This design was run with modified .lib files in place of the original ASAP7 PDK's. Gate delays, capacitances and power were changed (see the excerpt below), so these are not the results of the original ASAP7. The PDK's .lef, .gds and wire RC files are unchanged.

[src/rtl/battleship_pkg.sv]
// Shared board geometry, placement FSM states and the ship footprint helper.
package battleship_pkg;

  localparam int BOARD_W = 5;
  localparam int CELLS   = 25;

  typedef enum logic [1:0] {IDLE, PLACE, CHECK, DONE} state_t;

  // Cells h, h-1, ... h-size+1; anything that would spill into the previous row is dropped.
  function automatic logic [CELLS-1:0] ship_mask(input logic [4:0] head, input logic [2:0] size);
    logic [CELLS-1:0] m;
    logic [2:0]       col;
    m   = '0;
    col = 3'(head % 5'd5);
    for (int i = 0; i < BOARD_W; i++) begin
      if ((i < int'(size)) && (i <= int'(col)))
        m[head - 5'(i)] = 1'b1;
    end
    return m;
  endfunction

endpackage

[src/rtl/ship_mask_gen.sv]
// Candidate footprint and legality (in-row bounds, no overlap with committed ships).
module ship_mask_gen
  import battleship_pkg::*;
(
  input  logic [4:0]       head,
  input  logic [2:0]       size,
  input  logic [CELLS-1:0] occupancy,
  output logic [CELLS-1:0] mask,
  output logic             legal
);

  logic [2:0] col;

  assign col   = 3'(head % 5'd5);
  assign mask  = ship_mask(head, size);
  assign legal = (({1'b0, col} + 4'd1) >= {1'b0, size}) && ((mask & occupancy) == '0);

endmodule

[src/rtl/ship_placement.sv]
// Ship placement controller for a 5x5 board; feeds heads/sizes to the hit register.
// Optional SHIP_PLACEMENT_AUTO_EN adds an `auto` input that places ships from an LFSR.
module ship_placement
  import battleship_pkg::*;
#(
  parameter int NUM_SHIPS = 5
) (
  input  logic             clk,
  input  logic             rst,
  input  logic             start,
  input  logic             mv_up,
  input  logic             mv_down,
  input  logic             mv_left,
  input  logic             mv_right,
  input  logic             confirm,
`ifdef SHIP_PLACEMENT_AUTO_EN
  input  logic             auto,
`endif
  output logic [4:0]       cursor,
  output logic [2:0]       ship_idx,
  output logic [CELLS-1:0] preview,
  output logic [CELLS-1:0] occupancy,
  output logic [4:0]       ship_head [0:4],
  output logic [2:0]       ship_size [0:4],
  output logic             reject,
  output logic             busy,
  output logic             done,
  output logic             setter
);

  state_t           state, nxt_state;
  logic [2:0]       row, col, nxt_row, nxt_col;
  logic [2:0]       nxt_idx;
  logic [CELLS-1:0] nxt_occ;
  logic [4:0]       nxt_heads [0:4];
  logic [4:0]       cand, nxt_cand;
  logic             nxt_reject, nxt_setter;

  logic [4:0]       gen_head;
  logic [2:0]       gen_size;
  logic [CELLS-1:0] gen_mask;
  logic             gen_legal;

  logic             do_confirm;
  logic [2:0]       cf_row, cf_col;
  logic [4:0]       cf_cell;

`ifdef SHIP_PLACEMENT_AUTO_EN
  logic [15:0] lfsr;

  always_ff @(posedge clk) begin
    if (rst) lfsr <= 16'hACE1;
    else     lfsr <= {lfsr[14:0], lfsr[15] ^ lfsr[13] ^ lfsr[12] ^ lfsr[10]};
  end

  // Auto mode relocates the cursor and self-confirms every PLACE cycle; rejects simply retry.
  assign do_confirm = confirm | auto;
  assign cf_row     = auto ? (lfsr[2:0] % 3'd5) : row;
  assign cf_col     = auto ? (lfsr[5:3] % 3'd5) : col;
`else
  assign do_confirm = confirm;
  assign cf_row     = row;
  assign cf_col     = col;
`endif

  assign cursor  = ({2'b0, row} * 5'd5) + {2'b0, col};
  assign cf_cell = ({2'b0, cf_row} * 5'd5) + {2'b0, cf_col};

  // One checker serves both the live preview and the CHECK decision on the latched candidate.
  assign gen_head = (state == CHECK) ? cand : cursor;
  assign gen_size = ship_idx + 3'd1;

  ship_mask_gen u_mask (
    .head      (gen_head),
    .size      (gen_size),
    .occupancy (occupancy),
    .mask      (gen_mask),
    .legal     (gen_legal)
  );

  assign preview = (state == PLACE) ? gen_mask : '0;
  assign busy    = (state == PLACE) || (state == CHECK);
  assign done    = (state == DONE);

  for (genvar k = 0; k < 5; k++) begin : g_size
    assign ship_size[k] = (k < NUM_SHIPS) ? 3'(k + 1) : 3'd0;
  end

  always_comb begin
    nxt_state  = state;
    nxt_row    = row;
    nxt_col    = col;
    nxt_idx    = ship_idx;
    nxt_occ    = occupancy;
    nxt_heads  = ship_head;
    nxt_cand   = cand;
    nxt_reject = 1'b0;
    nxt_setter = 1'b0;
    if (start) begin
      nxt_state = PLACE;
      nxt_row   = 3'd0;
      nxt_col   = 3'd4;
      nxt_idx   = 3'd0;
      nxt_occ   = '0;
      for (int k = 0; k < 5; k++) nxt_heads[k] = '0;
    end else begin
      case (state)
        PLACE: begin
          if (do_confirm) begin
            nxt_row   = cf_row;
            nxt_col   = cf_col;
            nxt_cand  = cf_cell;
            nxt_state = CHECK;
          end else if (mv_up) begin
            nxt_row = (row == 3'd0) ? 3'd4 : row - 3'd1;
          end else if (mv_down) begin
            nxt_row = (row == 3'd4) ? 3'd0 : row + 3'd1;
          end else if (mv_left) begin
            nxt_col = (col == 3'd0) ? 3'd4 : col - 3'd1;
          end else if (mv_right) begin
            nxt_col = (col == 3'd4) ? 3'd0 : col + 3'd1;
          end
        end
        CHECK: begin
          if (gen_legal) begin
            nxt_heads[ship_idx] = cand;
            nxt_occ             = occupancy | gen_mask;
            nxt_idx             = ship_idx + 3'd1;
            if (ship_idx == 3'(NUM_SHIPS - 1)) begin
              nxt_state  = DONE;
              nxt_setter = 1'b1;
            end else begin
              nxt_state = PLACE;
            end
          end else begin
            nxt_reject = 1'b1;
            nxt_state  = PLACE;
          end
        end
        default: ;
      endcase
    end
  end

  always_ff @(posedge clk) begin
    if (rst) begin
      state     <= IDLE;
      row       <= 3'd0;
      col       <= 3'd0;
      ship_idx  <= 3'd0;
      occupancy <= '0;
      for (int k = 0; k < 5; k++) ship_head[k] <= '0;
      reject    <= 1'b0;
      setter    <= 1'b0;
    end else begin
      state     <= nxt_state;
      row       <= nxt_row;
      col       <= nxt_col;
      ship_idx  <= nxt_idx;
      occupancy <= nxt_occ;
      ship_head <= nxt_heads;
      reject    <= nxt_reject;
      setter    <= nxt_setter;
    end
  end

  always_ff @(posedge clk) begin
    cand <= nxt_cand;
  end

endmodule
[config.mk]
export PLATFORM = asap7
export DESIGN_NAME = ship_placement
export DESIGN_NICKNAME = d
export VERILOG_FILES = /design/src/rtl/battleship_pkg.sv /design/src/rtl/ship_mask_gen.sv /design/src/rtl/ship_placement.sv
export SDC_FILE = /design/constraint.sdc
export NUM_CORES = 1
export LEC_CHECK = 0
export BUFFER_PORTS_ARGS = -buffer_cell BUFx4_ASAP7_75t_R
export CELL_PAD_IN_SITES_DETAIL_PLACEMENT = 0
export CELL_PAD_IN_SITES_GLOBAL_PLACEMENT = 1
export CORE_ASPECT_RATIO = 0.5
export CORE_MARGIN = 1
export CORE_UTILIZATION = 40
export CORNER = TC
export DETAILED_ROUTE_END_ITERATION = 8
export PLACE_DENSITY_LB_ADDON = 0.1
export SLEW_MARGIN = 25
export SYNTH_ARGS = -nofsm -noshare
export SYNTH_HDL_FRONTEND = slang
export SYNTH_HIERARCHICAL = 1
export SYNTH_MINIMUM_KEEP_SIZE = 0
export SYNTH_SLANG_ARGS = --single-unit
export TC_NLDM_LIB_FILES = /design/modified/asap7sc7p5t_AO_RVT_TT_nldm_211120.lib /design/modified/asap7sc7p5t_INVBUF_RVT_TT_nldm_220122.lib /design/modified/asap7sc7p5t_OA_RVT_TT_nldm_211120.lib /design/modified/asap7sc7p5t_SIMPLE_RVT_TT_nldm_211120.lib /design/modified/asap7sc7p5t_SEQ_RVT_TT_nldm_220123.lib
export TNS_END_PERCENT = 50
[constraint.sdc]
# times in ps, capacitances in fF
create_clock -name clk -period 1090 [get_ports clk]
set_input_delay 218 -clock clk [delete_from_list [all_inputs] [get_ports clk]]
set_output_delay 218 -clock clk [all_outputs]
set_load 2 [all_outputs]
[asap7_excerpts/config.mk]
# Some lines of asap7/config.mk
# A value set with ?= is a default, which the design's own settings replace.
export DONT_USE_CELLS          = *x1p*_ASAP7* *xp*_ASAP7*
export DONT_USE_CELLS          += SDF* ICG*
export PLACE_DENSITY ?= 0.60
export MIN_ROUTING_LAYER       ?= M2
export MIN_CLK_ROUTING_LAYER   ?= M4
export MAX_ROUTING_LAYER       ?= M7
[asap7_excerpts/tech.lef]
# Some lines of asap7/lef/asap7_tech_1x_201209.lef
LAYER M2
  TYPE ROUTING ;
  DIRECTION HORIZONTAL ;
  WIDTH 0.018 ;
  PITCH 0.045 0.036 ;
END M2
LAYER M3
  TYPE ROUTING ;
  DIRECTION VERTICAL ;
  PITCH 0.036 ;
  WIDTH 0.018 ;
END M3
LAYER M4
  TYPE ROUTING ;
  DIRECTION HORIZONTAL ;
  PITCH 0.048 ;
  WIDTH 0.024 ;
END M4
LAYER M5
  TYPE ROUTING ;
  DIRECTION VERTICAL ;
  PITCH 0.048 ;
  WIDTH 0.024 ;
END M5
LAYER M6
  TYPE ROUTING ;
  DIRECTION HORIZONTAL ;
  PITCH 0.064 ;
  WIDTH 0.032 ;
END M6
LAYER M7
  TYPE ROUTING ;
  DIRECTION VERTICAL ;
  PITCH 0.064 ;
  WIDTH 0.032 ;
  TYPE ROUTING ;
  DIRECTION VERTICAL ;
END M7
# Some lines of asap7/lef/asap7sc7p5t_28_R_1x_220121a.lef
SITE asap7sc7p5t
  CLASS CORE ;
  SIZE 0.054 BY 0.270 ;
END asap7sc7p5t
[asap7_excerpts/setRC.tcl]
# Some lines of asap7/setRC.tcl
# kohm/um and fF/um, for estimates until the routed wires are extracted.
set_layer_rc -layer M2 -resistance 4.62311E-02 -capacitance 1.84542E-01
set_layer_rc -layer M3 -resistance 3.63251E-02 -capacitance 1.53955E-01
set_layer_rc -layer M4 -resistance 2.03083E-02 -capacitance 1.89434E-01
set_layer_rc -layer M5 -resistance 1.93005E-02 -capacitance 1.71593E-01
set_layer_rc -layer M6 -resistance 1.18619E-02 -capacitance 1.76146E-01
set_layer_rc -layer M7 -resistance 1.25311E-02 -capacitance 1.47030E-01
set_wire_rc -signal -resistance 3.23151E-02 -capacitance 1.73323E-01
set_wire_rc -clock -resistance 5.13971E-02 -capacitance 1.44549E-01
[asap7_excerpts/modified/cells.lib]
/* modified .lib (not the original values) */
/* An excerpt, not the whole library; the values are the modified ones that the flow read. It holds,
   for a selection of cell families, the type with the most total area after synthesis of run 1. It
   also covers part of the worst setup path after layout of run 1. Delay tables are given for some
   arcs of that path, cut to the rows and columns near its slews and loads. Of an arc's conditions,
   only those that set its delay on the path are kept. The other tables are samples, cut to their
   first index points. Units and nominal conditions, the same in each file, are given once. Other
   cells, attributes and tables are omitted. */
/* /design/modified/asap7sc7p5t_AO_RVT_TT_nldm_211120.lib (modified) */
library (asap7sc7p5t_AO_RVT_TT_nldm_211120) {
  delay_model : table_lookup;
  capacitive_load_unit (1,ff);
  leakage_power_unit : "1pW";
  time_unit : "1ps";
  voltage_unit : "1V";
  nom_voltage : 0.7;
  lu_table_template (delay_template_7x7_x1) {
    variable_1 : input_net_transition;
    variable_2 : total_output_net_capacitance;
  }
  power_lut_template (power_template_7x7_x1) {
    variable_1 : input_transition_time;
    variable_2 : total_output_net_capacitance;
  }
  cell (AO21x1_ASAP7_75t_R) {
    area : 0.08748;
    leakage_power () {
      value : 97.0664;
    }
    pin (Y) {
      direction : output;
      function : "(A1 * A2) + (B)";
      max_capacitance : 46.08;
      internal_power () {
        related_pin : "B";
        when : "(!A1 * !A2)";
        rise_power (power_template_7x7_x1) {
          index_1 ("5, 10");
          index_2 ("0.72, 1.44, 2.88");
          values ( \
            "0.122297, 0.127202, 0.131218", \
            "0.117264, 0.121892, 0.126055" \
          );
        }
      }
    }
    pin (A1) {
      direction : input;
      capacitance : 0.650549;
      rise_capacitance : 0.650549;
      fall_capacitance : 0.64055;
    }
    pin (A2) {
      direction : input;
      capacitance : 0.666923;
      rise_capacitance : 0.666923;
      fall_capacitance : 0.666444;
    }
    pin (B) {
      direction : input;
      capacitance : 0.667762;
      rise_capacitance : 0.660477;
      fall_capacitance : 0.667762;
    }
  }
  cell (AO32x1_ASAP7_75t_R) {
    area : 0.11664;
    pin (Y) {
      direction : output;
      function : "(A1 * A2 * A3) + (B1 * B2)";
      max_capacitance : 46.08;
      timing () {
        related_pin : "B2";
        timing_sense : positive_unate;
        timing_type : combinational;
        when : "(A1 * A2 * !A3 * B1)";
        cell_fall (delay_template_7x7_x1) {
          index_1 ("20, 40, 80");
          index_2 ("0.72, 1.44");
          values ( \
            "30.5651, 33.7401", \
            "36.7504, 39.9028", \
            "46.456, 49.7526" \
          );
        }
      }
    }
    pin (A1) {
      direction : input;
      capacitance : 0.587807;
      rise_capacitance : 0.583258;
      fall_capacitance : 0.587807;
    }
    pin (A2) {
      direction : input;
      capacitance : 0.48774;
      rise_capacitance : 0.48774;
      fall_capacitance : 0.483423;
    }
    pin (A3) {
      direction : input;
      capacitance : 0.544433;
      rise_capacitance : 0.544433;
      fall_capacitance : 0.53943;
    }
    pin (B1) {
      direction : input;
      capacitance : 0.51837;
      rise_capacitance : 0.51837;
      fall_capacitance : 0.518353;
    }
    pin (B2) {
      direction : input;
      capacitance : 0.469326;
      rise_capacitance : 0.469326;
      fall_capacitance : 0.462705;
    }
  }
}
/* /design/modified/asap7sc7p5t_INVBUF_RVT_TT_nldm_220122.lib (modified) */
library (asap7sc7p5t_INVBUF_RVT_TT_nldm_211120) {
  lu_table_template (delay_template_7x7_x1) {
    variable_1 : input_net_transition;
    variable_2 : total_output_net_capacitance;
  }
  cell (BUFx2_ASAP7_75t_R) {
    area : 0.0729;
    leakage_power () {
      value : 110.505;
    }
    pin (Y) {
      direction : output;
      function : "A";
      max_capacitance : 92.16;
    }
    pin (A) {
      direction : input;
      capacitance : 0.705248;
      rise_capacitance : 0.705248;
      fall_capacitance : 0.705184;
    }
  }
  cell (BUFx4_ASAP7_75t_R) {
    area : 0.10206;
    pin (Y) {
      direction : output;
      function : "A";
      max_capacitance : 184.32;
      timing () {
        related_pin : "A";
        timing_sense : positive_unate;
        timing_type : combinational;
        cell_fall (delay_template_7x7_x1) {
          index_1 ("5, 10");
          index_2 ("2.88, 5.76, 11.52");
          values ( \
            "27.546, 31.3747, 37.6101", \
            "29.2888, 33.0953, 39.3316" \
          );
        }
      }
    }
    pin (A) {
      direction : input;
      capacitance : 0.711151;
      rise_capacitance : 0.711151;
      fall_capacitance : 0.710944;
    }
  }
  cell (INVx1_ASAP7_75t_R) {
    area : 0.04374;
    leakage_power () {
      value : 28.1373;
    }
    pin (Y) {
      direction : output;
      function : "!A";
      max_capacitance : 46.08;
      timing () {
        related_pin : "A";
        timing_sense : negative_unate;
        timing_type : combinational;
        cell_fall (delay_template_7x7_x1) {
          index_1 ("80, 160, 320");
          index_2 ("5.76, 11.52");
          values ( \
            "33.4712, 48.3057", \
            "45.2471, 65.4117", \
            "60.5831, 88.5214" \
          );
        }
      }
    }
    pin (A) {
      direction : input;
      capacitance : 0.588932;
      rise_capacitance : 0.588932;
      fall_capacitance : 0.588665;
    }
  }
}
/* /design/modified/asap7sc7p5t_OA_RVT_TT_nldm_211120.lib (modified) */
library (asap7sc7p5t_OA_RVT_TT_nldm_211120) {
  lu_table_template (delay_template_7x7_x1) {
    variable_1 : input_net_transition;
    variable_2 : total_output_net_capacitance;
  }
  cell (OA211x2_ASAP7_75t_R) {
    area : 0.11664;
    leakage_power () {
      value : 95.0676;
    }
    pin (Y) {
      direction : output;
      function : "(A1 * B * C) + (A2 * B * C)";
      max_capacitance : 92.16;
      timing () {
        related_pin : "B";
        timing_sense : positive_unate;
        timing_type : combinational;
        when : "(A1 * A2 * C)";
        cell_fall (delay_template_7x7_x1) {
          index_1 ("10, 20");
          index_2 ("2.88, 5.76, 11.52");
          values ( \
            "38.4254, 44.4322, 54.4931", \
            "41.5095, 47.557, 57.6273" \
          );
        }
      }
    }
    pin (A1) {
      direction : input;
      capacitance : 0.502735;
      rise_capacitance : 0.497617;
      fall_capacitance : 0.502735;
    }
    pin (A2) {
      direction : input;
      capacitance : 0.532415;
      rise_capacitance : 0.532151;
      fall_capacitance : 0.532415;
    }
    pin (B) {
      direction : input;
      capacitance : 0.405626;
      rise_capacitance : 0.405626;
      fall_capacitance : 0.399175;
    }
    pin (C) {
      direction : input;
      capacitance : 0.416588;
      rise_capacitance : 0.416588;
      fall_capacitance : 0.407732;
    }
  }
}
/* /design/modified/asap7sc7p5t_SIMPLE_RVT_TT_nldm_211120.lib (modified) */
library (asap7sc7p5t_SIMPLE_RVT_TT_nldm_211120) {
  lu_table_template (delay_template_7x7_x1) {
    variable_1 : input_net_transition;
    variable_2 : total_output_net_capacitance;
  }
  power_lut_template (power_template_7x7_x1) {
    variable_1 : input_transition_time;
    variable_2 : total_output_net_capacitance;
  }
  cell (AND3x1_ASAP7_75t_R) {
    area : 0.08748;
    leakage_power () {
      value : 114.866;
    }
    pin (Y) {
      direction : output;
      function : "(A * B * C)";
      max_capacitance : 46.08;
      timing () {
        related_pin : "C";
        timing_sense : positive_unate;
        timing_type : combinational;
        cell_fall (delay_template_7x7_x1) {
          index_1 ("10, 20, 40");
          index_2 ("0.72, 1.44, 2.88");
          values ( \
            "12.1125, 14.0234, 17.522", \
            "14.5494, 16.4547, 19.9616", \
            "18.4441, 20.4301, 24.0265" \
          );
        }
      }
      internal_power () {
        related_pin : "C";
        rise_power (power_template_7x7_x1) {
          index_1 ("5, 10, 20");
          index_2 ("0.72, 1.44");
          values ( \
            "0.0826888, 0.0862958", \
            "0.0799697, 0.0834114", \
            "0.075961, 0.0790836" \
          );
        }
      }
    }
    pin (A) {
      direction : input;
      capacitance : 0.595653;
      rise_capacitance : 0.594993;
      fall_capacitance : 0.595653;
    }
    pin (B) {
      direction : input;
      capacitance : 0.558545;
      rise_capacitance : 0.558545;
      fall_capacitance : 0.546512;
    }
    pin (C) {
      direction : input;
      capacitance : 0.557813;
      rise_capacitance : 0.557813;
      fall_capacitance : 0.54467;
    }
  }
  cell (FAx1_ASAP7_75t_R) {
    area : 0.20412;
    pin (CON) {
      direction : output;
      function : "(!A * !B) + (!A * !CI) + (!B * !CI)";
      max_capacitance : 46.08;
      timing () {
        related_pin : "B";
        timing_sense : negative_unate;
        timing_type : combinational;
        when : "(!A * CI)";
        cell_rise (delay_template_7x7_x1) {
          index_1 ("20, 40");
          index_2 ("0.72, 1.44");
          values ( \
            "23.9126, 29.5053", \
            "29.8271, 35.5195" \
          );
        }
      }
    }
    pin (SN) {
      direction : output;
      function : "(A * B * !CI) + (A * !B * CI) + (!A * B * CI) + (!A * !B * !CI)";
      max_capacitance : 46.08;
    }
    pin (A) {
      direction : input;
      capacitance : 1.93658;
      rise_capacitance : 1.93269;
      fall_capacitance : 1.93658;
    }
    pin (B) {
      direction : input;
      capacitance : 2.11651;
      rise_capacitance : 2.11561;
      fall_capacitance : 2.11651;
    }
    pin (CI) {
      direction : input;
      capacitance : 1.58413;
      rise_capacitance : 1.58184;
      fall_capacitance : 1.58413;
    }
  }
  cell (MAJx2_ASAP7_75t_R) {
    area : 0.13122;
    leakage_power () {
      value : 151.414;
    }
    pin (Y) {
      direction : output;
      function : "(A * B) + (A * C) + (B * C)";
      max_capacitance : 92.16;
    }
    pin (A) {
      direction : input;
      capacitance : 0.633475;
      rise_capacitance : 0.633089;
      fall_capacitance : 0.633475;
    }
    pin (B) {
      direction : input;
      capacitance : 1.19537;
      rise_capacitance : 1.1859;
      fall_capacitance : 1.19537;
    }
    pin (C) {
      direction : input;
      capacitance : 1.01655;
      rise_capacitance : 1.01655;
      fall_capacitance : 1.01567;
    }
  }
  cell (NAND2x1_ASAP7_75t_R) {
    area : 0.08748;
    leakage_power () {
      value : 55.6537;
    }
    pin (Y) {
      direction : output;
      function : "(!A) + (!B)";
      max_capacitance : 46.08;
      timing () {
        related_pin : "A";
        timing_sense : negative_unate;
        timing_type : combinational;
        cell_rise (delay_template_7x7_x1) {
          index_1 ("5, 10");
          index_2 ("0.72, 1.44, 2.88");
          values ( \
            "11.4148, 14.6754, 21.0351", \
            "13.3018, 16.6694, 23.0078" \
          );
        }
      }
    }
    pin (A) {
      direction : input;
      capacitance : 0.930772;
      rise_capacitance : 0.930772;
      fall_capacitance : 0.896733;
    }
    pin (B) {
      direction : input;
      capacitance : 0.930911;
      rise_capacitance : 0.929512;
      fall_capacitance : 0.930911;
    }
  }
  cell (NOR2x1_ASAP7_75t_R) {
    area : 0.08748;
    leakage_power () {
      value : 56.6233;
    }
    pin (Y) {
      direction : output;
      function : "(!A * !B)";
      max_capacitance : 46.08;
      timing () {
        related_pin : "A";
        timing_sense : negative_unate;
        timing_type : combinational;
        cell_rise (delay_template_7x7_x1) {
          index_1 ("5, 10");
          index_2 ("0.72, 1.44, 2.88");
          values ( \
            "7.50189, 9.76969, 14.2373", \
            "8.71725, 11.003, 15.4938" \
          );
        }
      }
    }
    pin (A) {
      direction : input;
      capacitance : 1.00136;
      rise_capacitance : 0.963743;
      fall_capacitance : 1.00136;
    }
    pin (B) {
      direction : input;
      capacitance : 1.01718;
      rise_capacitance : 1.01718;
      fall_capacitance : 1.01471;
    }
  }
  cell (OR2x2_ASAP7_75t_R) {
    area : 0.08748;
    leakage_power () {
      value : 172.714;
    }
    pin (Y) {
      direction : output;
      function : "(A) + (B)";
      max_capacitance : 92.16;
    }
    pin (A) {
      direction : input;
      capacitance : 0.435777;
      rise_capacitance : 0.426094;
      fall_capacitance : 0.435777;
    }
    pin (B) {
      direction : input;
      capacitance : 0.447857;
      rise_capacitance : 0.447857;
      fall_capacitance : 0.446821;
    }
  }
  cell (OR3x1_ASAP7_75t_R) {
    area : 0.08748;
    pin (Y) {
      direction : output;
      function : "(A) + (B) + (C)";
      max_capacitance : 46.08;
      timing () {
        related_pin : "C";
        timing_sense : positive_unate;
        timing_type : combinational;
        cell_fall (delay_template_7x7_x1) {
          index_1 ("10, 20");
          index_2 ("0.72, 1.44, 2.88, 5.76");
          values ( \
            "29.6555, 33.3242, 39.3934, 49.8612", \
            "31.7858, 35.4494, 41.4935, 51.9954" \
          );
        }
      }
    }
    pin (A) {
      direction : input;
      capacitance : 0.508698;
      rise_capacitance : 0.508698;
      fall_capacitance : 0.506894;
    }
    pin (B) {
      direction : input;
      capacitance : 0.475633;
      rise_capacitance : 0.465899;
      fall_capacitance : 0.475633;
    }
    pin (C) {
      direction : input;
      capacitance : 0.475879;
      rise_capacitance : 0.465237;
      fall_capacitance : 0.475879;
    }
  }
  cell (TIEHIx1_ASAP7_75t_R) {
    area : 0.04374;
    leakage_power () {
      value : 0.938211;
    }
    pin (H) {
      direction : output;
      function : "1";
    }
  }
  cell (XNOR2x2_ASAP7_75t_R) {
    area : 0.16038;
    leakage_power () {
      value : 198.691;
    }
    pin (Y) {
      direction : output;
      function : "(A * B) + (!A * !B)";
      max_capacitance : 92.16;
      timing () {
        related_pin : "A";
        timing_sense : negative_unate;
        timing_type : combinational;
        when : "!B";
        cell_fall (delay_template_7x7_x1) {
          index_1 ("20, 40, 80");
          index_2 ("1.44, 2.88");
          values ( \
            "45.8616, 50.1643", \
            "51.4084, 55.7168", \
            "59.173, 63.4651" \
          );
        }
      }
    }
    pin (A) {
      direction : input;
      capacitance : 0.982382;
      rise_capacitance : 0.978077;
      fall_capacitance : 0.982382;
    }
    pin (B) {
      direction : input;
      capacitance : 0.949751;
      rise_capacitance : 0.949751;
      fall_capacitance : 0.844128;
    }
  }
}
/* /design/modified/asap7sc7p5t_SEQ_RVT_TT_nldm_220123.lib (modified) */
library (asap7sc7p5t_SEQ_RVT_TT_nldm_220123) {
  lu_table_template (delay_template_7x7) {
    variable_1 : input_net_transition;
    variable_2 : total_output_net_capacitance;
  }
  power_lut_template (passive_power_template_7x1) {
    variable_1 : input_transition_time;
  }
  cell (DFFHQNx1_ASAP7_75t_R) {
    area : 0.2916;
    leakage_power () {
      value : 215.953;
    }
    pin (QN) {
      direction : output;
      function : "IQN";
      max_capacitance : 46.08;
      timing () {
        related_pin : "CLK";
        timing_sense : non_unate;
        timing_type : rising_edge;
        cell_rise (delay_template_7x7) {
          index_1 ("10, 20, 40");
          index_2 ("5.76, 11.52");
          values ( \
            "59.0395, 77.711", \
            "61.6149, 80.2861", \
            "65.8843, 84.5663" \
          );
        }
      }
    }
    pin (CLK) {
      direction : input;
      capacitance : 0.536452;
      rise_capacitance : 0.536148;
      fall_capacitance : 0.536452;
      internal_power () {
        when : "(!D * !QN)";
        fall_power (passive_power_template_7x1) {
          index_1 ("5, 10, 20");
          values ( \
            "0.751726, 0.747231, 0.739503" \
          );
        }
      }
    }
    pin (D) {
      direction : input;
      capacitance : 0.631469;
      rise_capacitance : 0.631469;
      fall_capacitance : 0.627948;
    }
    ff (IQN,IQNN) {
      clocked_on : "CLK";
      next_state : "!D";
    }
  }
}
# results with the modified .lib
# == Word-level counts from Yosys, hierarchy flattened ==
# Index checks and enable logic that the tools add are counted.
# word_totals
regBits,68
latch_bits,0
mem_bits_rw,0
mem_bits_ro,0
in_bits,8
wordCells,145
mem_count,0
# op_classes
addsub,11
n_mul,1
div,1
magnitude_cmp,22
eq_ne,11
shifts,0
mux,40
bitwise_logic,13
n_reduce_logical,31
# ops
cell,n
$mux W25,6
$or A25 B25 Y25,5
$mux W3,13
$lt A5 B6 Y1 const B,5
$and A25 B25 Y25,1
$bwmux W25,1
$demux W1 S5,5
$ge A5 B1 Y1 const B,5
$logic_not A25 Y1,1
$demux W5 S3,1
$logic_and A1 B1 Y1,11
$mux W5,2
$reduce_and A5 Y1,2
$sub A5 B2 Y5 const B,2
$add A3 B1 Y3 const B,3
$eq A3 B3 Y1 const B,3
$mux W1,8
$ne A2 B2 Y1 const B,4
$reduce_bool A2 Y1,4
$le A2 B3 Y1 const A,2
$logic_not A3 Y1,2
$lt A1 B3 Y1 const A,2
$lt A2 B3 Y1 const A,2
$mux W2,3
other kinds (26),37

# == Longest topological paths before layout ==
# Gate-level depths: netlist of run 1.
# depth
depth_word,22
ltp_mapped,23
depth_no_buf,18

# == Hierarchy ==
# The synthesis of run 1 kept the hierarchy.
# modules_own_cells
mod,n_inst,cells_per_inst,area_each_um2
ship_placement,1,431,50.695
ship_mask_gen,1,207,21.476

# == Worst setup path after synthesis of run 1 ==
# No wires, ideal clock.
# synth_path
path_kind,flip-flop to output port
startpoint,register row[2] (netlist: cf_row[2])
endpoint,output preview[10]
arrival_ps,520.5
t_required_ps,872.0
setup_slack_ps,351.5
stages_incl_launch_ff,16
n_path_buf,3
path_cell_list,DFFHQNx1 -> BUFx2 -> XNOR2x2 -> XNOR2x2 -> FAx1 -> XNOR2x2 -> XNOR2x1 -> AO21x1 -> BUFx3 -> BUFx3 -> OA211x2 -> AOI211x1 -> NOR3x1 -> AO32x1 -> AO221x1 -> AND3x1
# synth_between
elab_chain_len,17
word_cells_on_any_way,51
# synth_lines
element,line,text
start: declaration,ship_placement.sv:32,"logic [2:0] row, col, nxt_row, nxt_col;"
start signal: assignment,ship_placement.sv:157,row <= nxt_row;
$mul A3 B3 Y5 *,ship_placement.sv:66,"assign cursor = ({2'b0, row} * 5'd5) + {2'b0, col};"
$add A5 B3 Y5 *,ship_placement.sv:66,
via cursor[3],ship_placement.sv:19,"output logic [4:0] cursor,"
$mux W5 *,ship_placement.sv:70,assign gen_head = (state == CHECK) ? cand : cursor;
via gen_head[3],ship_placement.sv:39,logic [4:0] gen_head;
branches (longest 12 deep; another with $mod A5 B3 Y5),n/a,
$mux W25 *,battleship_pkg.sv:16,if ((i < int'(size)) && (i <= int'(col)))
via gen_mask[10],ship_placement.sv:41,logic [CELLS-1:0] gen_mask;
$mux W25 *,ship_placement.sv:81,assign preview = (state == PLACE) ? gen_mask : '0;
end: declaration,ship_placement.sv:21,"output logic [CELLS-1:0] preview,"
# Mark *: on every way through the listed nets, which the timed path passes.

# == Final worst setup path of run 1 ==
# layout_path
startpoint,register row[1] (netlist: cf_row[1])
endpoint,output preview[0]
# layout_between
elab_chain_len,17
word_cells_on_any_way,51
# layout_lines
element,line
$mul A3 B3 Y5 *,ship_placement.sv:66
$add A5 B3 Y5 *,ship_placement.sv:66
$mux W5 *,ship_placement.sv:70
via gen_head[3],ship_placement.sv:39
branches (longest 12 deep; another with $mod A5 B3 Y5),n/a
$mux W25 *,battleship_pkg.sv:16
via gen_mask[0],ship_placement.sv:41
$mux W25 *,ship_placement.sv:81
# Marks and branches as above.

# == Cells and area after synthesis of run 1, for the excerpt's cell types ==
# synth_cells_by_type
lib_cell,n,area_um2
DFFHQNx1,68,19.829
AND3x1,64,5.599
AO21x1,59,5.161
OA211x2,37,4.316
BUFx2,58,4.228
INVx1,77,3.368
NAND2x1,33,2.887
NOR2x1,18,1.575
XNOR2x2,9,1.443
AO32x1,11,1.283
OR2x2,13,1.137
OR3x1,12,1.050
MAJx2,3,0.394
FAx1,1,0.204
TIEHIx1,1,0.044
types not in the excerpt (30),174,19.654
all cells,638,72.171

# == Worst setup path after layout of run 1, arc by arc ==
# Loads are pin plus wire capacitance. Wire resistance can move a delay away from a plain table lookup.
# layout_launch
path_kind,flip-flop to output port
launch_clk_at_ps,71.4
# layout_arcs
lib_cell,pins,edges,wire_delay_in_ps,in_slew_ps,fanout,load_cap_fF,arc_delay_ps,out_arrival_ps
DFFHQNx1,CLK->QN,rise->rise,0.0,28.1,11,9.50,74.9,146.4
XNOR2x2,A->Y,rise->fall,0.7,76.3,2,1.94,59.9,207.0
OR3x1,C->Y,fall->fall,0.1,17.6,2,2.67,40.0,247.1
FAx1,B->CON,fall->rise,0.1,27.3,1,1.12,29.2,276.4
XNOR2x2,B->Y,rise->fall,0.1,38.9,1,1.59,50.3,326.8
XNOR2x1,A->Y,fall->rise,0.1,15.9,3,2.25,23.4,350.3
AO21x1,A1->Y,rise->rise,0.2,32.9,20,17.48,77.6,428.1
INVx1,A->Y,rise->fall,7.6,156.9,9,6.96,48.6,484.3
OR5x1,C->Y,fall->fall,0.4,59.7,1,0.62,53.6,538.2
OA211x2,B->Y,fall->fall,0.1,17.1,7,6.08,46.8,585.1
AO32x1,B2->Y,fall->fall,0.4,30.1,1,0.55,32.9,618.5
OR3x1,C->Y,fall->fall,0.0,10.6,3,3.02,39.9,658.5
AND3x1,C->Y,fall->fall,0.3,28.5,1,0.95,16.8,675.6
BUFx4,A->Y,fall->fall,0.1,9.5,1,2.18,28.1,703.8
# layout_capture
arrival_ps,704.0
t_required_ps,872.0
setup_slack_ps,168.0

# results with the modified .lib
==> impl_metrics.csv, run 1 <==
group,metric,value,unit
synthesis,syn_avg_cell_area,0.113,sq um
status,status,"finished clean",
clock_tree,cts_sinks,68,
worst_setup_path,critPathArrivalTime,704,ps
timing,fmax,1080,MHz
grt,grt_usage,9.15,%
worst_setup_path,end_kind,"output pin",
finish,final_nets,699,
clock_tree,cts_resized,0,
finish,drive_gt1_share,38.0,%
finish,layout_common_cells,"103 x BUFx4, 77 x INVx1, 68 x DFFHQNx1",
routing,ant_nets,0,
run,maxCapViolCount,0,
synthesis,ys_warn_count,33,
clock_tree,clkSlewWorstSetupHoldPaths,29,ps
timing,clock_skew,5.19,ps
synthesis,ys_seq_area_share,27.5,%
synthesis,synth_comb_area_leader,"simple AND/OR/NAND/NOR gates",
synthesis,synthCells,638,
power_and_ir_drop,finalPower,0.179,mW
finish,final_common_cell,"BUFx4",
placed_design,portBuffers,94,
timing,fin_crit_sh,84.6,%
grt,grt_max_degree,58,
clock_tree,cts_setup_buffers,0,
clock_tree,tritoncts,"done",
timing,slew_headroom,37.1,%
die,die_x,21.0,um
placed_design,place_congestion,0.585,
timing,fin_tns_setup,0,ps
worst_setup_path,cp_max_fo,20,
timing,setup_viol,0,
finish,syn_to_final_growth,13.0,%
synthesis,synth_xor_area_share,3.82,%
routing,totalWireLength,1850,um
power_and_ir_drop,leakage,78.3,nW
synthesis,ys_seq_elements,68,
die,die-area,241,sq um
worst_hold_path,hp-class,"flop to flop",
worst_setup_path,critPathMaxStageDelay,78,ps
worst_setup_path,worstSetupPathType,"flop to output pin",
worst_setup_path,setup.worst_path.start_class,"flop",
finish,fillers,941,
synthesis,ys_types,45,
routing,drt-initial-drc-count,159,
power_and_ir_drop,vdd_ir_drop_max,0.954,mV
timing,finalHoldViolCount,0,
clock_tree,clock_latency,72,ps
die,coreArea,174,sq um
worst_hold_path,holdPathStages,2,
synthesis,netlist_area,72.2,sq um
placed_design,placed_cell_area,79.0,sq um
grt,grt_pass1_vias,5118,
finish,fin_area,81.5,sq um
worst_setup_path,ff2ff_path_depth,19,
clock_tree,cts_made_buffers,9,
worst_setup_path,reg2reg_setup_slack,238,ps
timing,worst_pin_slew,201,ps
die,core.rowCount,34,
routing,dr.pass1.iters,4,
synthesis,synthAdderAreaFrac,0.828,%
worst_setup_path,crit_chain,"XNOR2x2, OR3x1, FAx1, XNOR2x2, XNOR2x1, AO21x1, INVx1, OR5x1, OA211x2, AO32x1, OR3x1, AND3x1, BUFx4",
synthesis,synth_compound_area_share,25.5,%
placed_design,dp_hpwl,1370,um
clock_tree,hold_buffers,0,
routing,wl_per_cell,2.42,um
grt,overflow,0,
die,die_y,11.5,um
timing,rsz0062_at_grt,"no",
routing,viasPerCell,7.62,
die,initial_core_util,41.5,%
worst_setup_path,slowest_stage,"AO21x1",
clock_tree,clock_path_buffers,2,
timing,drv_slew,0,
clock_tree,clock-root-buffer,"BUFx4",
power_and_ir_drop,powerDensity,2200,mW/mm^2
synthesis,synthSimpleGateAreaFrac,29.8,%
synthesis,async_flop_share,0,%
grt,grt_pass1_wl,2790,um
worst_setup_path,critPathRequiredTime,872,ps
timing,fin_crit,922,ps
synthesis,synth_ff_type,"DFFHQNx1",
finish,antenna_cells,0,
routing,vias,5816,
clock_tree,cts_htree_levels,3,
die,ios,110,
routing,drc,0,
[area by class of cell]
type                       instances  area [sq um]  area share (%)
tap                               68          1.98            2.43
tie                               15         0.656           0.805
multi-input combinational        419          43.2            53.0
sequential                        68          19.8            24.3
clock inverter                     5         0.962            1.18
timing repair buffer              97          9.97            12.2
inverter                          80          3.57            4.38
clock buffer                      11          1.33            1.63
[worst paths after layout]
path | start | endpoint
worst max register to register | cf_row[1] | ship_head[10]
worst max-delay path | cf_row[1] | preview[0]
worst min-delay path | ship_head[23] | ship_head[23]
worst min register to register | ship_head[23] | ship_head[23]
[per-layer routing]
layer	global-route usage, %	vias up	routed length [um]
M1	-	2267	-
M2	22.7	3125	808
M3	17.0	358	819
M4	3.62	66	175
M5	1.45	0	43
M6	0	0	0
M7	0	-	0
[critical path: cells and delay by family (launching register included)]
kind / cells / cell delay, ps
AOI/OAI and AO/OA: 3 / 157
xor gates and xnor gates: 3 / 134
adders and majority gates: 1 / 29
buffers and inverters: 2 / 77
DFF: 1 / 75
and+or+nand+nor: 4 / 150
[where the power goes]
| part | total [mW] | switching [mW] | internal, mW | leakage (nW) |
|---|---|---|---|---|
| registers | 0.101 | 0.00325 | 0.0982 | 14.0 |
| logic | 0.0212 | 0.0127 | 0.00844 | 62.5 |
| clock network | 0.0566 | 0.0349 | 0.0217 | 1.75 |
| total | 0.179 | 0.0508 | 0.128 | 78.3 |
[cells by family after synthesis]
logic type | Yosys count
buffers and inverters | 149
flip-flops | 68
other | 2
AO/OA/AOI/OAI | 164
AND/OR/NAND/NOR | 234
adder cells (fa/ha/maj) | 4
XOR/XNOR | 17
[per-stage QoR]
step | hold WS [ps] | utilization [%] | instances | setup slack (ps)
4_1_cts | 62.5 | 46.7 | 761 | 176
6_report | 62.2 | 46.9 | 763 | 168
3_5_place_dp | 62.4 | 45.4 | 745 | 212
3_3_place_gp | 62.6 | 45.4 | 745 | 225
2_1_floorplan | 66.6 | - | 651 | 352
5_1_grt | 63.7 | 46.9 | 763 | 148
[registers in the layout, indices dropped and copies added (netlist names)]
signal,flops
occupancy,25
ship_head,25
cand,5
cf_col,3
cf_row,3
ship_idx,3
state,2
reject,1
setter,1
[synth_stat cells, types with 2 or more instances]
| cell type | instances | share of area [%] |
|---|---|---|
| INVx1 | 77 | 4.7 |
| DFFHQNx1 | 68 | 27 |
| AND3x1 | 64 | 7.8 |
| AO21x1 | 59 | 7.2 |
| BUFx2 | 58 | 5.9 |
| AND2x2 | 55 | 6.7 |
| OA211x2 | 37 | 6.0 |
| NAND2x1 | 33 | 4.0 |
| AND4x1 | 24 | 3.4 |
| NOR2x1 | 18 | 2.2 |
| OA21x2 | 17 | 2.4 |
| OR2x2 | 13 | 1.6 |
| OR3x1 | 12 | 1.5 |
| AO32x1 | 11 | 1.8 |
| AOI21x1 | 9 | 1.5 |
| XNOR2x2 | 9 | 2.0 |
| AO221x1 | 6 | 1.2 |
| AOI211x1 | 6 | 1.5 |
| BUFx3 | 6 | 0.73 |
| OR4x1 | 6 | 0.85 |
| XOR2x2 | 6 | 1.3 |
| AOI22x1 | 4 | 0.81 |
| BUFx6f | 4 | 0.81 |
| OAI21x1 | 4 | 0.65 |
| AND5x1 | 3 | 0.48 |
| AO22x1 | 3 | 0.55 |
| MAJx2 | 3 | 0.55 |
| AOI221x1 | 2 | 0.57 |
| INVx2 | 2 | 0.16 |
| NOR3x1 | 2 | 0.44 |
| OA31x2 | 2 | 0.61 |
| XNOR2x1 | 2 | 0.48 |
No activity file was read; power rests on OpenSTA's default activity.
==> inputs of run 2 (changes only) <==
--- a/config.mk
+++ b/config.mk
@@ -10,7 +10,7 @@
 export CELL_PAD_IN_SITES_GLOBAL_PLACEMENT = 1
 export CORE_ASPECT_RATIO = 0.5
 export CORE_MARGIN = 1
-export CORE_UTILIZATION = 40
+export CORE_UTILIZATION = 39
 export CORNER = TC
 export DETAILED_ROUTE_END_ITERATION = 8
 export PLACE_DENSITY_LB_ADDON = 0.1
==> constraint.sdc (replaced) <==
# times in ps, capacitances in fF
create_clock -name clk -period 780 [get_ports clk]
set_input_delay 156 -clock clk [delete_from_list [all_inputs] [get_ports clk]]
set_output_delay 156 -clock clk [all_outputs]
set_load 2 [all_outputs]
# results with the modified .lib
==> run 2 against run 1 <==
Compared with the run above:
- wire length grew 1.5%
- combinational power grew 47%
- flip-flop and latch count is the same
- total power grew 37%
- clock power is 31% higher
- largest cell class unchanged
- first-iteration DRC count fell by 18%
- non-clock buffer count up 14
- register-to-register slack lost 180 ps
- setup slack worse by 150 ps
- clock skew about the same
- sequential power is 40% higher
- hold slack about the same
==> impl_metrics.csv, run 2 (synthesis gave the netlist of run 1 again) <==
group,metric,value,unit
timing,finalHoldViolCount,0,
worst_setup_path,cpMostUsedCell,"OA211x2",
worst_setup_path,critPathRequiredTime,624,ps
grt,overflow,0,
clock_tree,cts_htree_levels,3,
finish,syn_to_final_growth,14.6,%
die,die-area,247,sq um
die,ios,110,
timing,drv_slew,0,
finish,layout.cells.non_filler,780,
clock_tree,cts_sinks,68,
grt,grt_usage,9.18,%
routing,wl_per_cell,2.40,um
finish,layout_common_cells,"103 x BUFx4, 77 x INVx1, 68 x DFFHQNx1",
finish,final_nets,714,
timing,fin_crit,758,ps
placed_design,place_congestion,0.590,
routing,vias,5962,
grt,grt_pass1_wl,2880,um
die,coreArea,181,sq um
grt,grt_max_degree,58,
routing,ant_nets,0,
die,die_x,21.2,um
worst_setup_path,end_kind,"output pin",
finish,drive_gt1_share,39.4,%
routing,totalWireLength,1880,um
die,initial_core_util,39.8,%
placed_design,dp_cells,758,
timing,rsz0062_at_grt,"no",
worst_hold_path,hp-class,"flop to flop",
finish,final_common_cell,"BUFx4",
power_and_ir_drop,powerDensity,2980,mW/mm^2
worst_setup_path,critPathArrivalTime,602,ps
routing,drt-initial-drc-count,131,
clock_tree,clock_latency,72,ps
timing,setup_viol,0,
worst_setup_path,worstSetupPathType,"flop to output pin",
clock_tree,cts_made_buffers,9,
clock_tree,hold_buffers,0,
timing,clock_skew,5.23,ps
timing,worst_pin_slew,160,ps
routing,viasPerCell,7.64,
clock_tree,tritoncts,"done",
run,maxCapViolCount,0,
die,die_y,11.6,um
timing,fin_tns_setup,0,ps
status,status,"finished clean",
power_and_ir_drop,leakage,80.4,nW
worst_setup_path,critPathMaxStageDelay,59,ps
power_and_ir_drop,vdd_ir_drop_max,1.11,mV
timing,fmax,1320,MHz
worst_setup_path,crit_chain,"BUFx3, INVx1, OA211x2, OR4x1, OA211x2, AO21x2, INVx2, AO21x1, AO32x1, OA31x2, NAND3x1, NAND2x1, OA21x2, AND3x1, BUFx4",
routing,drc,0,
timing,slew_headroom,49.9,%
worst_setup_path,cp_max_fo,16,
clock_tree,clock-root-buffer,"BUFx4",
finish,top_regs,"occupancy (25), ship_head (25), cand (5)",
grt,grt_pass1_vias,5305,
finish,antenna_cells,0,
clock_tree,clock_path_buffers,2,
placed_design,portBuffers,94,
worst_setup_path,slowest_stage,"DFFHQNx1",
die,core.rowCount,35,
worst_setup_path,setup.worst_path.start_class,"flop",
clock_tree,clkSlewWorstSetupHoldPaths,27,ps
routing,dr.pass1.iters,4,
timing,fin_crit_sh,97.2,%
placed_design,dp_hpwl,1400,um
==> run 2: cell types whose count changed in the layout (fill, tap and decap cells not counted), sizes merged <==
cell,previous run,this run
BUF,108,122
CKINVDC,2,1
INV,83,84
OA31,2,3
==> run 2: report_power, final <==
part           switching (mW)  internal (mW)  total, mW  leakage, nW
combinational          0.0188         0.0123     0.0312         64.8
sequential            0.00385          0.137      0.141         14.0
clock                  0.0463         0.0277     0.0740         1.57
total                  0.0690          0.177      0.246         80.4
==> run 2: area by class of cell <==
cell class / count / area [sq um]
Fill cell: 1013 / 98.4
Multi-Input combinational cell: 420 / 43.5
Sequential cell: 68 / 19.8
Timing Repair Buffer: 111 / 11.1
Inverter: 80 / 3.57
Tap cell: 70 / 2.04
Clock buffer: 11 / 1.27
Clock inverter: 5 / 0.685
Tie cell: 15 / 0.656
==> run 2: through the flow <==
| stage | cell area [sq um] | utilization (%) | hold WS, ps | power (mW) | setup slack, ps |
|---|---|---|---|---|---|
| floorplan | 72.7 | - | 66.6 | 0.174 | 77.6 |
| global placement | 80.0 | 44.1 | 62.5 | 0.178 | 69.7 |
| detailed placement | 80.0 | 44.1 | 62.7 | 0.178 | 64.3 |
| CTS | 82.2 | 45.4 | 62.6 | 0.247 | 0.600 |
| global route | 82.7 | 45.7 | 63.7 | 0.253 | 2.86 |
| finish | 82.7 | 45.7 | 62.2 | 0.246 | 21.7 |
==> run 2: worst max-delay path: cells and delay by family, from the launching register on <==
family / cells / cell delay [ps]
buffers and inverters: 4 / 110
flip-flops: 1 / 59
AO/OA/AOI/OAI: 7 / 258
AND/OR/NAND/NOR: 4 / 94
==> run 2: final timing paths <==
path                                     from       endpoint  slack [ps]  depth (start not counted)
worst max register to register      cf_row[1]    ship_idx[0]          60                         16
worst max-delay path                cf_row[0]    preview[21]          22                         15
worst min register to register  ship_head[20]  ship_head[20]          62                          2
worst min-delay path            ship_head[20]  ship_head[20]          62                          2
==> run 2: metal layers <==
metal	global-route usage [%]	up-vias	wire, um
M6	0	0	0
M3	16.1	393	787
M5	2.19	0	65
M4	3.39	87	161
M2	23.2	3183	861
M7	0	-	0
M1	-	2299	-
==> run 2: timing repair <==
| item | in CTS | in global routing |
|---|---|---|
| gates cloned | 1 | 0 |
| setup endpoints to repair | 1 | 6 |
| setup buffers | 1 | 4 |
| resized for setup | 0 | 5 |
==> inputs of run 3 (changes only) <==
--- a/config.mk
+++ b/config.mk
@@ -14,6 +14,7 @@
 export CORNER = TC
 export DETAILED_ROUTE_END_ITERATION = 8
 export PLACE_DENSITY_LB_ADDON = 0.1
+export SETUP_SLACK_MARGIN = 30.0
 export SLEW_MARGIN = 25
 export SYNTH_ARGS = -nofsm -noshare
 export SYNTH_HDL_FRONTEND = slang
# results with the modified .lib
==> run 3 against run 2 <==
Compared with the run above:
- combinational power increased by 4%
- core utilization increased by 0.68 points
- die area unchanged
- wire length increased by 0.80%
- clock skew increased by 0.27 ps
- largest power group unchanged
==> impl_metrics.csv, run 3 (synthesis gave the netlist of run 1 again) <==
group,metric,value,unit
grt,overflow,0,
die,ios,110,
grt,grt_pass1_wl,2900,um
clock_tree,hold_buffers,0,
finish,final_nets,724,
timing,clock_skew,5.50,ps
grt,grt_usage,9.23,%
clock_tree,clkSlewWorstSetupHoldPaths,27,ps
clock_tree,cts_htree_levels,3,
die,core.rowCount,35,
worst_setup_path,end_kind,"output pin",
run,maxCapViolCount,0,
routing,wl_per_cell,2.39,um
timing,fmax,1360,MHz
die,die_y,11.6,um
timing,fin_crit_sh,94.2,%
routing,ant_nets,0,
worst_setup_path,critPathRequiredTime,624,ps
timing,setup_viol,0,
finish,top_regs,"occupancy (25), ship_head (25), cand (5)",
power_and_ir_drop,vdd_ir_drop_max,1.10,mV
power_and_ir_drop,seq_power_share,57.0,%
worst_setup_path,setup.worst_path.start_class,"flop",
power_and_ir_drop,internal_power,0.178,mW
routing,totalWireLength,1890,um
power_and_ir_drop,powerDensity,2950,mW/mm^2
finish,layout_common_cells,"101 x BUFx4, 77 x INVx1, 68 x DFFHQNx1",
grt,grt_pass1_vias,5334,
clock_tree,cts_sinks,68,
routing,vias,5999,
timing,finalHoldViolCount,0,
worst_setup_path,critPathMaxStageDelay,51,ps
timing,worst_pin_slew,161,ps
worst_setup_path,ff2ff_path_depth,20,
placed_design,place_congestion,0.590,
finish,postLayoutCoreUtil,46.3,%
power_and_ir_drop,clockPowerShare,30.0,%
worst_setup_path,critPathArrivalTime,579,ps
worst_setup_path,crit_chain,"XNOR2x2, OR3x1, FAx1, XNOR2x2, XNOR2x1, AO21x2, BUFx6f, BUFx6f, AND4x2, AO21x2, BUFx3, OA31x2, BUFx3, AO21x1, AND3x1, BUFx4",
routing,drc,0,
power_and_ir_drop,switchingPower,0.0696,mW
placed_design,dp_cells,758,
clock_tree,tritoncts,"done",
die,die_x,21.2,um
finish,drive_gt1_share,40.7,%
clock_tree,clock-root-buffer,"BUFx4",
power_and_ir_drop,pwr-share-comb,13.0,%
finish,fillers,1019,
clock_tree,clock_latency,73,ps
timing,fin_hold_ws,62.2,ps
routing,viasPerCell,7.59,
timing,rsz0062_at_grt,"yes",
worst_setup_path,cp_max_fo,5,
worst_setup_path,slowest_stage,"XNOR2x2",
placed_design,portBuffers,94,
status,status,"finished clean",
timing,drv_slew,0,
finish,layout.cells.non_filler,790,
worst_hold_path,hp-class,"flop to flop",
worst_hold_path,holdPathStages,2,
timing,fin_crit,735,ps
placed_design,dp_hpwl,1400,um
timing,worst_slack,45.3,ps
timing,fin_tns_setup,0,ps
grt,grt_max_degree,58,
placed_design,post-place-ws,64.3,ps
finish,final_common_cell,"BUFx4",
finish,syn_to_final_growth,16.3,%
timing,slew_headroom,49.7,%
die,die-area,247,sq um
routing,dr.pass1.iters,4,
clock_tree,clock_path_buffers,2,
clock_tree,cts_made_buffers,9,
finish,antenna_cells,0,
worst_setup_path,worstSetupPathType,"flop to output pin",
die,initial_core_util,39.8,%
power_and_ir_drop,switching_share,28.1,%
routing,drt-initial-drc-count,137,
die,coreArea,181,sq um
power_and_ir_drop,leakage,82.3,nW
==> run 3: cell types whose count changed in the layout (fill, tap and decap cells not counted) <==
cell,previous run,this run
NAND3x1,1,0
BUFx4f,0,2
NAND3x2,0,1
AND4x2,0,1
BUFx4,103,101
AO21x1,58,57
AND4x1,24,23
BUFx6f,1,4
AO21x2,2,3
BUFx2,0,1
BUFx3,16,22
==> run 3: power by group through the flow <==
| stage | clock network, mW | registers [mW] | logic [mW] |
|---|---|---|---|
| 3_3_place_gp | 0 | 0.147 | 0.0305 |
| 3_5_place_dp | 0 | 0.147 | 0.0305 |
| 4_1_cts | 0.0750 | 0.141 | 0.0313 |
| 5_1_grt | 0.0788 | 0.141 | 0.0336 |
| 2_1_floorplan | 0 | 0.146 | 0.0277 |
| 6_report | 0.0742 | 0.141 | 0.0323 |
==> run 3: path summary, 6_finish.rpt <==
kind | from | endpoint | slack, ps
max | cf_col[1] | preview[7] | 45
min | ship_head[20] | ship_head[20] | 62
max reg2reg | cf_col[1] | ship_idx[0] | 58
min reg2reg | ship_head[20] | ship_head[20] | 62
==> run 3: layout make-up <==
| type | count | area, sq um | share of cell area, % |
|---|---|---|---|
| tie | 15 | 0.656 | 0.782 |
| inverter | 80 | 3.57 | 4.26 |
| clock buffer | 11 | 1.27 | 1.51 |
| clock inverter | 5 | 0.685 | 0.816 |
| multi-input combinational | 420 | 43.7 | 52.0 |
| timing repair buffer | 121 | 12.2 | 14.5 |
| sequential | 68 | 19.8 | 23.6 |
| tap | 70 | 2.04 | 2.43 |
==> run 3: what timing repair did <==
| item | in CTS | in global routing |
|---|---|---|
| pin swaps | 1 | 17 |
| cloned | 1 | 1 |
| gates resized for setup | 6 | 4 |
| endpoints found under the setup margin | 8 | 8 |
| setup buffers | 6 | 8 |
==> run 3: stage by stage <==
| step | cell area (sq um) | total power, mW |
|---|---|---|
| floorplan | 72.7 | 0.174 |
| global placement | 80.0 | 0.178 |
| detailed placement | 80.0 | 0.178 |
| CTS | 82.9 | 0.248 |
| global route | 83.9 | 0.254 |
| finish | 83.9 | 0.248 |
==> run 3: critical path, delay by kind of cell, from the launching register on <==
family | cells | cell delay [ps]
and+or+nand+nor | 3 | 65
xor gates and xnor gates | 3 | 130
AOI/OAI and AO/OA | 4 | 114
DFF | 1 | 48
adders and majority gates | 1 | 26
buffers and inverters | 5 | 119
==> run 3: routing by layer <==
metal	wire length [um]	part of all wire, %	track usage [%]	vias to the layer above
M2	861	46	23.3	3243
M1	-	-	-	2319
M6	0	0	0	0
M7	0	0	0	-
M3	799	42	16.1	354
M4	164	8.7	3.44	83
M5	64	3.4	2.31	0
